===== config.mk =====
export PLATFORM = ihp-sg13g2
export DESIGN_NAME = keypad_matrix_emulator_flat
export DESIGN_NICKNAME = d
export VERILOG_FILES = /design/src/rtl/keypad_if.sv /design/src/rtl/keypad_matrix_emulator.sv /design/src/flat_wrapper.sv
export SDC_FILE = /design/constraint.sdc
export NUM_CORES = 1
export LEC_CHECK = 0
export BUFFER_PORTS_ARGS = -buffer_cell sg13g2_buf_2
export CAP_MARGIN = 0
export CORE_AREA = 18 18 115 118
export DETAILED_ROUTE_END_ITERATION = 7
export DIE_AREA = 0 0 133 136
export GPL_TIMING_DRIVEN = 0
export PLACE_DENSITY = 0.81
export SYNTH_ARGS = -nofsm -noshare
export SYNTH_HDL_FRONTEND = slang
export SYNTH_SLANG_ARGS = --single-unit

===== constraint.sdc =====
create_clock -name clk -period 4 [get_ports clk]
set_input_delay 0.2 -clock clk [delete_from_list [all_inputs] [get_ports clk]]
set_output_delay 0.2 -clock clk [all_outputs]
set_load 0.02 [all_outputs]

===== src/rtl/keypad_if.sv =====
// Press-request handshake and contact status between a script driver
// and the keypad matrix emulator.
interface keypad_if;
  logic       press_valid;
  logic [3:0] press_key;
  logic       press_ready;
  logic       bounce_en;
  logic       key_down;
  logic       busy;
  logic       done;
  logic [7:0] press_count;

  modport master (
    output press_valid,
    output press_key,
    output bounce_en,
    input  press_ready,
    input  key_down,
    input  busy,
    input  done,
    input  press_count
  );

  modport slave (
    input  press_valid,
    input  press_key,
    input  bounce_en,
    output press_ready,
    output key_down,
    output busy,
    output done,
    output press_count
  );
endinterface


===== src/rtl/keypad_matrix_emulator.sv =====
// Passive 4x4 matrix keypad model: scripted presses with LFSR contact
// bounce, answering the controller's column scan on the row lines.
module keypad_matrix_emulator #(
  parameter int         HOLD_CYCLES   = 200,
  parameter int         BOUNCE_CYCLES = 16,
  parameter int         GAP_CYCLES    = 50,
  parameter logic [7:0] LFSR_SEED     = 8'hA5
) (
  input  logic       clk,
  input  logic       rst,
  input  logic [3:0] col,
  output logic [3:0] row,
  keypad_if.slave    kp
);

  localparam logic [2:0] S_IDLE = 3'd0;
  localparam logic [2:0] S_BIN  = 3'd1;
  localparam logic [2:0] S_HOLD = 3'd2;
  localparam logic [2:0] S_BOUT = 3'd3;
  localparam logic [2:0] S_GAP  = 3'd4;

  localparam logic [31:0] BIN_LD =
    (BOUNCE_CYCLES == 0) ? 32'd0 : 32'(BOUNCE_CYCLES - 1);
  localparam logic [31:0] HOLD_LD = 32'(HOLD_CYCLES - 1);
  localparam logic [31:0] GAP_LD =
    (GAP_CYCLES == 0) ? 32'd0 : 32'(GAP_CYCLES - 1);
  localparam bit HAS_BOUNCE = (BOUNCE_CYCLES > 0);

  logic [2:0]  state, state_n;
  logic [31:0] cnt, cnt_n;
  logic [7:0]  lfsr;
  logic        lfsr_adv;
  logic        fb;
  logic [3:0]  key_r;
  logic        contact;
  logic        key_down_r;
  logic        done_r, done_n;
  logic [7:0]  count_r;
  logic        accept;

  assign accept = (state == S_IDLE) && kp.press_valid;
  // x^8+x^6+x^5+x^4+1, shifting left into bit 0
  assign fb = lfsr[7] ^ lfsr[5] ^ lfsr[4] ^ lfsr[3];

  always_comb begin
    state_n  = state;
    cnt_n    = cnt - 32'd1;
    lfsr_adv = 1'b0;
    contact  = 1'b0;
    done_n   = 1'b0;
    unique case (state)
      S_IDLE: begin
        cnt_n = cnt;
        if (kp.press_valid) begin
          if (HAS_BOUNCE) begin
            state_n = S_BIN;
            cnt_n   = BIN_LD;
          end else begin
            state_n = S_HOLD;
            cnt_n   = HOLD_LD;
          end
        end
      end
      S_BIN: begin
        lfsr_adv = 1'b1;
        contact  = kp.bounce_en ? lfsr[0] : 1'b1;
        if (cnt == 32'd0) begin
          state_n = S_HOLD;
          cnt_n   = HOLD_LD;
        end
      end
      S_HOLD: begin
        contact = 1'b1;
        if (cnt == 32'd0) begin
          if (HAS_BOUNCE) begin
            state_n = S_BOUT;
            cnt_n   = BIN_LD;
          end else begin
            state_n = S_GAP;
            cnt_n   = GAP_LD;
          end
        end
      end
      S_BOUT: begin
        lfsr_adv = 1'b1;
        contact  = kp.bounce_en ? lfsr[0] : 1'b0;
        if (cnt == 32'd0) begin
          state_n = S_GAP;
          cnt_n   = GAP_LD;
        end
      end
      S_GAP: begin
        if (cnt == 32'd0) begin
          state_n = S_IDLE;
          cnt_n   = 32'd0;
          done_n  = 1'b1;
        end
      end
      default: begin
        state_n = S_IDLE;
        cnt_n   = 32'd0;
      end
    endcase
  end

  always_ff @(posedge clk or posedge rst) begin
    if (rst) begin
      state      <= S_IDLE;
      cnt        <= 32'd0;
      lfsr       <= LFSR_SEED;
      key_r      <= 4'd0;
      key_down_r <= 1'b0;
      done_r     <= 1'b0;
      count_r    <= 8'd0;
    end else begin
      state      <= state_n;
      cnt        <= cnt_n;
      key_down_r <= contact;
      done_r     <= done_n;
      if (lfsr_adv)
        lfsr <= {lfsr[6:0], fb};
      if (accept)
        key_r <= kp.press_key;
      if (done_n)
        count_r <= count_r + 8'd1;
    end
  end

  // Closed switch shorts the key's column onto its row (wired-OR)
  always_comb begin
    row             = 4'b0000;
    row[key_r[3:2]] = key_down_r & col[key_r[1:0]];
  end

  assign kp.press_ready = (state == S_IDLE);
  assign kp.busy        = (state != S_IDLE);
  assign kp.key_down    = key_down_r;
  assign kp.done        = done_r;
  assign kp.press_count = count_r;

endmodule

===== src/flat_wrapper.sv =====
// flat-port wrapper written by rule: the top's interface ports become plain ports
module keypad_matrix_emulator_flat 
#(
  parameter int         HOLD_CYCLES   = 200,
  parameter int         BOUNCE_CYCLES = 16,
  parameter int         GAP_CYCLES    = 50,
  parameter logic [7:0] LFSR_SEED     = 8'hA5
)
  (clk, rst, col, row, kp_press_valid, kp_press_key, kp_bounce_en, kp_press_ready, kp_key_down, kp_busy, kp_done, kp_press_count);
  keypad_if kp_i ();
  input  logic clk;
  input  logic rst;
  input  logic [3:0] col;
  output logic [3:0] row;
  input wire logic [$bits(kp_i.press_valid)-1:0] kp_press_valid;
  input wire logic [$bits(kp_i.press_key)-1:0] kp_press_key;
  input wire logic [$bits(kp_i.bounce_en)-1:0] kp_bounce_en;
  output wire logic [$bits(kp_i.press_ready)-1:0] kp_press_ready;
  output wire logic [$bits(kp_i.key_down)-1:0] kp_key_down;
  output wire logic [$bits(kp_i.busy)-1:0] kp_busy;
  output wire logic [$bits(kp_i.done)-1:0] kp_done;
  output wire logic [$bits(kp_i.press_count)-1:0] kp_press_count;
  assign kp_i.press_valid = kp_press_valid;
  assign kp_i.press_key = kp_press_key;
  assign kp_i.bounce_en = kp_bounce_en;
  assign kp_press_ready = kp_i.press_ready;
  assign kp_key_down = kp_i.key_down;
  assign kp_busy = kp_i.busy;
  assign kp_done = kp_i.done;
  assign kp_press_count = kp_i.press_count;
  keypad_matrix_emulator #(.HOLD_CYCLES(HOLD_CYCLES), .BOUNCE_CYCLES(BOUNCE_CYCLES), .GAP_CYCLES(GAP_CYCLES), .LFSR_SEED(LFSR_SEED)) u_core (.clk(clk), .rst(rst), .col(col), .row(row), .kp(kp_i));
endmodule

[Word level (Yosys, flattened, before mapping)]
Cells that the tools add are included.
Storage, ports and cells
  bits in registers: 57
  input bits: 12
  output and inout port bits: 16
Operators by class
  add/sub/neg operators: 2
  magnitude comparators: 3
  equality and inequality tests: 9
  mux-type cells: 22
  bitwise operators: 5
  reductions and logical operators: 7
Operators with widths (number)
  32-bit two-way mux: 5
  32-bit one-hot mux with 5 select lines: 1
  32-bit zero test: 1
  32-bit by 1-bit subtractor with 32-bit output, second input constant: 1
  3-bit two-way mux: 5
  3-bit one-hot mux with 5 select lines: 1
  8-bit by 1-bit adder with 8-bit output, second input constant: 1
  2-bit by 1-bit inequality test with 1-bit output, second input constant: 4
  1-bit two-way mux: 7
  3-bit by 2-bit equality test with 1-bit output, second input constant: 2
  2-bit by 3-bit < comparator with 1-bit output, second input constant: 2
  5-bit AND reduction: 1
  4-bit bitwise AND: 1
  3-bit by 1-bit equality test with 1-bit output, second input constant: 1
  3-bit equality test, second input constant: 1
  3-bit zero test: 1
  1-bit one-hot mux with 3 select lines: 1
  3-bit nonzero test: 1
  1-bit bitwise XOR: 3
  1-bit binary-select mux with 2-bit select: 1
  1-bit demux with 2-bit select: 1
  2-bit by 1-bit greater-or-equal comparator with 1-bit output, second input constant: 1
  1-bit logical AND: 2
  2-bit inequality test, second input constant: 1
  other kinds (2): 2

[Logic depth before layout (Yosys ltp)]
Gate-level depths: netlist of the first run.
  depth in word-level cells: 5
  mapped depth: 8
  mapped depth without buffers: 6

[Worst setup path before layout of the first run]
Ideal clock, no wire load.
  path type: reg2reg
  from: register u_core.state[2]
  to: register u_core.cnt[23]
  setup time: 0.119 ns
  data arrival time: 1.357 ns
  setup slack: 2.524 ns
  cell stages (with the launch flop): 8
  period minus slack after synthesis: 1.476 ns
  cells stage by stage: dfrbpq_1 > buf_1 > nor3_1 > inv_1 > and2_1 > buf_1 > a21o_1 > a21o_1
On the way
  cells in the longest elaborated chain, start to end: 2
Ends and longest elaborated chain
  start: declaration: RTL line keypad_matrix_emulator.sv:29  | logic [2:0] state, state_n;
  start signal: assignment: RTL line keypad_matrix_emulator.sv:116  | state <= state_n;
  3-bit zero test (*)
  net kp_press_ready: RTL line flat_wrapper.sv:18  | output wire logic [$bits(kp_i.press_ready)-1:0] kp_press_ready;
  32-bit one-hot mux with 5 select lines or 2-bit inequality test (tied branches)
  end signal: assignment: RTL line keypad_matrix_emulator.sv:117  | cnt <= cnt_n;
  end: declaration: RTL line keypad_matrix_emulator.sv:30  | logic [31:0] cnt, cnt_n;
Mark *: on every way through the listed nets, which the timed path passes. The rest lies on a longest branch.
A chain may end at the register's enable or synchronous reset.

[Final worst setup path of the first run]
  from: register u_core.cnt[0]
  to: register u_core.count_r[7], in the netlist u_core.kp.press_count[7]
On the way
  cells in the longest elaborated chain, start to end: 3
Ends and longest elaborated chain
  32-bit zero test: RTL line keypad_matrix_emulator.sv:93  | if (cnt == 32'd0) begin
  1-bit two-way mux: RTL line keypad_matrix_emulator.sv:93
  1-bit two-way mux: RTL line keypad_matrix_emulator.sv:51  | unique case (state)
  end signal: assignment: RTL line keypad_matrix_emulator.sv:125  | count_r <= count_r + 8'd1;
  end: declaration: RTL line keypad_matrix_emulator.sv:38  | logic [7:0] count_r;
Every way passes these cells.

==> results of run 1 <==
[flip-flops by register name (all words and copies together) (netlist names)]
signal,flops
u_core.cnt,32
u_core.key_r,4
u_core.kp.done,1
u_core.state,3
u_core.kp.key_down,1
u_core.kp.press_count,8
u_core.lfsr,8
[cell type report]
class / count / share of cell area [%]
repair buffers: 50 / 6.542
flip-flops and latches: 57 / 44.35
clock inverters: 7 / 0.6052
plain buffers: 13 / 1.787
inverters: 8 / 0.6916
clock buffers: 17 / 6.225
multi-input cells: 240 / 39.80
[cell usage after synthesis (all sizes together) (2+ instances only)]
library cell	number	area, sq um
o21ai	32	290.3
a22oi	7	75.94
and4	4	59.88
nor2b	2	18.14
a21o	4	50.80
nand2b	12	108.9
inv	8	43.55
nand4	8	87.09
buf	13	112.5
and3	4	50.80
nor2	24	174.2
nor4	13	196.0
nand2	33	239.5
xor2	5	72.58
and2	7	63.50
mux2	7	127.0
xnor2	16	232.2
nor3	22	206.8
dfrbpq	57	2792
a21oi	9	81.65
or4	5	76.20
nand3b	7	88.91
nand3	16	145.2
[critical path, delay by kind of cell, from the launching register on]
| kind | cells | cell delay (ns) |
|---|---|---|
| buffers and inverters | 3 | 0.50 |
| AND/OR/NAND/NOR | 4 | 0.89 |
| XOR/XNOR | 1 | 0.12 |
| flip-flops | 1 | 0.24 |
[worst paths after layout]
path / startpoint / endpoint / cells after the start
worst max register to register: u_core.cnt[0] / u_core.kp.press_count[7] / 8
worst max-delay path: u_core.cnt[0] / u_core.kp.press_count[7] / 8
worst min-delay path: kp_press_key[2] / u_core.key_r[2] / 2
worst min register to register: u_core.kp.press_count[7] / u_core.kp.press_count[7] / 1
min in group asynchronous: rst / u_core.cnt[9] / 3
max in group asynchronous: rst / u_core.cnt[27] / 6
[power by group]
group | switching, W | internal, W
registers | 0.00000154 | 0.000744
logic | 0.0000119 | 0.00000692
clock network | 0.000170 | 0.000306
total | 0.000183 | 0.00106
[metrics by stage]
stage	instance area, sq um	util [%]	total power, W	setup WS, ns
after floorplan	5454	-	0.0007615	2.524
after global placement	5699	60.10	0.0007696	2.173
after detailed placement	5866	61.86	0.0007708	2.179
after CTS	6296	66.40	0.001247	2.175
after global routing	6296	66.40	0.001279	2.015
final	6296	66.40	0.001240	2.147
[cell families (layout without fill, tap and decap cells)]
group                  Yosys count  count (layout)  share of synthesized area [%]
AND/OR/NAND/NOR                159             159                          28.18
AO/OA/AOI/OAI                   52              52                          9.144
XOR/XNOR                        21              21                          5.589
flip-flops                      57              57                          51.20
buffers and inverters           21              95                          2.861
multiplexers                     8               8                          3.027
[routing by layer]
layer   wire length, microns  track usage (%)  vias up  share of wire, %
Metal1                     -                -     1332                 -
Metal2                  5021            21.11     1182                52
Metal3                  4175            12.03       74                43
Metal4                   430           0.2980        0               4.5
Metal5                     0                0        -                 0
==> impl_results.md, run 1 <==
* Worst-path cell chain: nor4_2 -> buf_1 -> nand3_1 -> nor3_2 -> buf_8 -> buf_1 -> nand4_1 -> xnor2_1
* WHS at 0.06774 ns
* Fmax at 539.7 MHz
* RSZ-0062 raised after global routing: false
* Placed insts at 368
* Status: finished, violations left
* Die area at 0.01809 sq mm
* Final hold vios at 0
* DR WL/cell at 24.56 microns
* # fillers at 454
* DRT antenna net count at 0
* Peak VDD IR at 1.297 mV
* Worst rel slew slack at 84.00%
* Syn Nets at 330
* Grt ovf at 0
* CP arrival at 2.06 ns
* Worst-path fanout max at 8
* IO Pins at 28
* Global-route wire length before repair at 15.99 mm
* Final Wtd Congestion at 0.4531
* Power per cell area at 196.9 mW/mm^2
* YS warnings at 1
* DR vias at 2,588
* Via-per-instance ratio at 6.602
* Worst Path Class, Setup: flip-flop to flip-flop
* Die Ht at 136 microns
* Resize count post-CTS at 0
* Startpoint types: flip-flop
* Register area at 0.002792 sq mm
* Syn Inst Count at 318
* CORE AREA at 0.009482 sq mm
* Tapcell Cnt at 0
* Top_reg_cell synth: dfrbpq_1
* Htree depth at 4
* Clock latency on the worst-skew pair at 0.33 ns
* Cell mode on critical path: buf_1
* Syn_area_per_cell at 17.15 sq um
* R2R setup slack at 2.15 ns
* Sink Count at 57
* Most frequent cells in the layout: dfrbpq_1 (57), buf_1 (34), nand2_1 (33)
* CTS root buf: buf_4
* Sequential share of the synthesized area at 51.20%
* Largest net degree at the start of global routing at 17
* Final setup TNS at 0 ns
* Die X at 133 microns
* Vias in the first global route at 2,652
* Area delta synth->final at 15.44%
* Tcrit/Tclk final at 46.32%
* Worst setup EP type: flip-flop
* Layout Cells excl Fill at 392
* DRT Pass-1 Iters at 4
* Fin. max-slew vios at 0
* CTS tree: done
* Port-buffer cells at 27
* Initial DRC Count at 198
* Final Skew at 0.005671 ns
* Row cnt at 26
* Ant diodes at 0
* Max-fanout violation count at 1
* Post-synthesis instance area at 0.005454 sq mm
* Critical path's slowest cell: nand3_1
* DRC at 0
* #FFs+latches synth at 57
* Post-synth cell types at 32
* Worst-path clk slew at 0.03 ns
* Hold crit path type: primary input to flip-flop
* Clock buffer depth at 2
* Critical Path RT at 4.21 ns
* Slew of the pin with the lowest slew margin at 0.4013 ns
* Num CTS Buffers at 17
* Max incr delay on CP at 0.29 ns
* Final-report setup violation count at 0
* Leak at 238.9 nW
* Detailed placement HPWL at 7.219 mm
* WL final at 9.627 mm
* Violated checks: max-fanout violations
* Total Routing Usage GR at 8.026%
* Leading cell type in the layout, fill and taps excluded: dfrbpq_1
* Multi-input gate area at 0.002506 sq mm
* Initial antenna violation count at 0
* Starting Density at 57.52%
* CTS Hold Bufs at 0
* Tmin final at 1.853 ns
* Fraction of layout cells with a size suffix above 1 at 14.03%
* Nets at 399
* Max-cap viol count at 0
* Post-CTS setup buffers at 0
Power figures use the tool's default switching activity.
==> run 2: changes to the inputs <==
Settings changed: CORE_AREA 18 18 115 118 to 18 18 116 119, DIE_AREA 0 0 133 136 to 0 0 134 137, PLACE_DENSITY 0.81 to 0.8.
Clock period 4 ns to 1.8 ns, I/O delays scaled along.
==> run 2 against run 1 <==
Compared with the run above: the flow still finishes with violations (max-fanout violations); first-iteration DRC count is 14% lower; final area is 2.6% higher; routed wire length rose by 2.8%; die area grew 1.5%; non-clock buffer count up 11; global-route usage fell by 0.24 points; clock-buffer cell count unchanged; critical endpoint is now u_core.kp.press_count[1]; largest power group unchanged.
==> impl_results.md, run 2 (synthesis results as in run 1) <==
* Worst Path Class, Setup: flip-flop to flip-flop
* RSZ-0062 raised after global routing: false
* Critical Path RT at 2.00 ns (-2.21 ns)
* CP arrival at 1.88 ns (-0.18 ns)
* Area delta synth->final at 18.40%
* DR vias at 2,624 (+1.4%)
* Max reg flops at 32 (unchanged)
* Worst slack, placed at -0.05563 ns (-2.235 ns)
* Largest net degree at the start of global routing at 17 (unchanged)
* Leading cell type in the layout, fill and taps excluded: dfrbpq_1
* Final Wtd Congestion at 0.4465 (-1.5%)
* Power Total at 0.002752 W (+120%)
* Peak VDD IR at 9.094 mV (+600%)
* Worst-path clk slew at 0.03 ns (about the same)
* Critical path's slowest cell: dfrbpq_1
* Grt ovf at 0 (unchanged)
* Max-fanout violation count at 1 (unchanged)
* Row cnt at 26 (unchanged)
* Initial DRC Count at 170 (-14%)
* Hold crit path type: primary input to flip-flop
* Ant diodes at 0 (unchanged)
* Starting Density at 56.95% (-0.57 points)
* Final-report setup violation count at 0 (unchanged)
* Fin. max-slew vios at 0 (unchanged)
* Max incr delay on CP at 0.24 ns (-0.05 ns)
* Die Ht at 137 microns (+0.74%)
* Most frequent cells in the layout: dfrbpq_1 (57), buf_1 (38), nand2_1 (33)
* Clock latency on the worst-skew pair at 0.33 ns (about the same)
* Total Routing Usage GR at 7.786% (-0.24 points)
* Leak at 236.5 nW (-1.0%)
* Violated checks: max-fanout violations
* Die X at 134 microns (+0.75%)
* Global-route wire length before repair at 16.23 mm (+1.5%)
* Tcrit/Tclk final at 93.18% (+47 points)
* Fmax at 596.2 MHz (+10%)
* Worst-path cell chain: nor4_2 -> buf_2 -> nand3_1 -> nor3_2 -> buf_8 -> buf_1 -> nand3_1 -> xnor2_1
* Worst rel slew slack at 86.66% (+2.7 points)
* Fraction of layout cells with a size suffix above 1 at 15.38% (+1.4 points)
* WL final at 9.895 mm (+2.8%)
* Final hold vios at 0 (unchanged)
* WHS at 0.04840 ns (-0.01934 ns)
* Port-buffer cells at 27 (unchanged)
* Vias in the first global route at 2,617 (-1.3%)
* Worst-path fanout max at 8 (unchanged)
* DRT Pass-1 Iters at 4 (unchanged)
* DRC at 0 (unchanged)
* Tapcell Cnt at 0 (unchanged)
* Final Skew at 0.003723 ns (-0.001948 ns)
* Setup ws final at 0.1228 ns (-2.024 ns)
* Worst Path Buf+Inv at 3 (unchanged)
* DR WL/cell at 24.55 microns (about the same)
* Sink Count at 57 (unchanged)
* DRT antenna net count at 0 (unchanged)
* CTS root buf: buf_4
* Startpoint types: flip-flop
* Top Family by Delay on Critical Path: simple AND/OR/NAND/NOR gates
* Slew of the pin with the lowest slew margin at 0.3345 ns (-0.06676 ns)
* Htree depth at 4 (unchanged)
* Tmin final at 1.677 ns (-0.1757 ns)
* Num CTS Buffers at 17 (unchanged)
* Power per cell area at 426.2 mW/mm^2 (+120%)
* Nets at 410 (+2.8%)
* Initial antenna violation count at 0 (unchanged)
* Detailed placement HPWL at 7.376 mm (+2.2%)
* Status: finished, violations left
* Via-per-instance ratio at 6.511 (-1.4%)
* # fillers at 455 (+0.22%)
* Most flop-heavy register: u_core.cnt
* CTS tree: done
* Die area at 0.01836 sq mm (+1.5%)
* Clock buffer depth at 2 (unchanged)
* IO Pins at 28 (unchanged)
* Max-cap viol count at 0 (unchanged)
* Worst setup EP type: flip-flop
* Cell mode on critical path: nand3_1
* CORE AREA at 0.009576 sq mm (+1.0%)
[run 2: final timing paths]
kind / from / to / slack [ns] / cells after the start
setup / recovery: u_core.cnt[0] / u_core.kp.press_count[1] / 0.12 / 8
hold / removal: kp_press_valid / u_core.cnt[2] / 0.05 / 3
setup reg to reg: u_core.cnt[0] / u_core.kp.press_count[1] / 0.12 / 8
hold reg to reg: u_core.cnt[31] / u_core.cnt[31] / 0.28 / 1
max in group asynchronous: rst / u_core.kp.press_count[2] / 0.97 / 6
min in group asynchronous: rst / u_core.cnt[9] / 0.11 / 3
[run 2: power breakdown]
part | switching (W) | internal (W) | total [W]
sequential | 0.00000376 | 0.00165 | 0.00166
combinational | 0.0000280 | 0.0000200 | 0.0000481
clock | 0.000369 | 0.000679 | 0.00105
[run 2: final cells by class]
class	instances	area [sq um]	area share, %
sequential	57	2792	43.24
clock buffer	17	391.9	6.069
timing repair buffer	61	538.9	8.345
clock inverter	7	38.10	0.5901
inverter	8	43.55	0.6743
multi-input combinational	240	2540	39.34
buffer	13	112.5	1.742
[run 2: layer usage]
layer   track usage, %  routed length (microns)  vias up
Metal5               0                       12        -
Metal4               0                      450        2
Metal3           11.84                     4235       77
Metal2           20.17                     5196     1197
Metal1               -                        -     1348
[run 2: what timing repair did]
action / in CTS / in global routing
setup buffers: 1 / 6
endpoints found under the hold margin: 4 / 0
resized for setup: 0 / 5
setup endpoints to repair: 2 / 18
hold buffers: 4 / 0
pin swaps: 0 / 3
[run 2: per-stage QoR]
| step | std cells | cell area (sq um) | TNS [ns] | util (%) |
|---|---|---|---|---|
| global placement | 345 | 5699 | 0 | 59.51 |
| finish | 403 | 6457 | 0 | 67.43 |
| detailed placement | 368 | 5866 | -0.09742 | 61.25 |
| global route | 403 | 6457 | 0 | 67.43 |
| floorplan | 318 | 5454 | 0 | - |
| CTS | 397 | 6369 | 0 | 66.50 |
[run 2: worst reg2reg max path, stage by stage (launching register included)]
cell and delay, ns:
dfrbpq_1 0.24, nor4_2 0.21, buf_2 0.17, nand3_1 0.18, nor3_2 0.20, buf_8 0.13, buf_1 0.17, nand3_1 0.14
xnor2_1 0.12
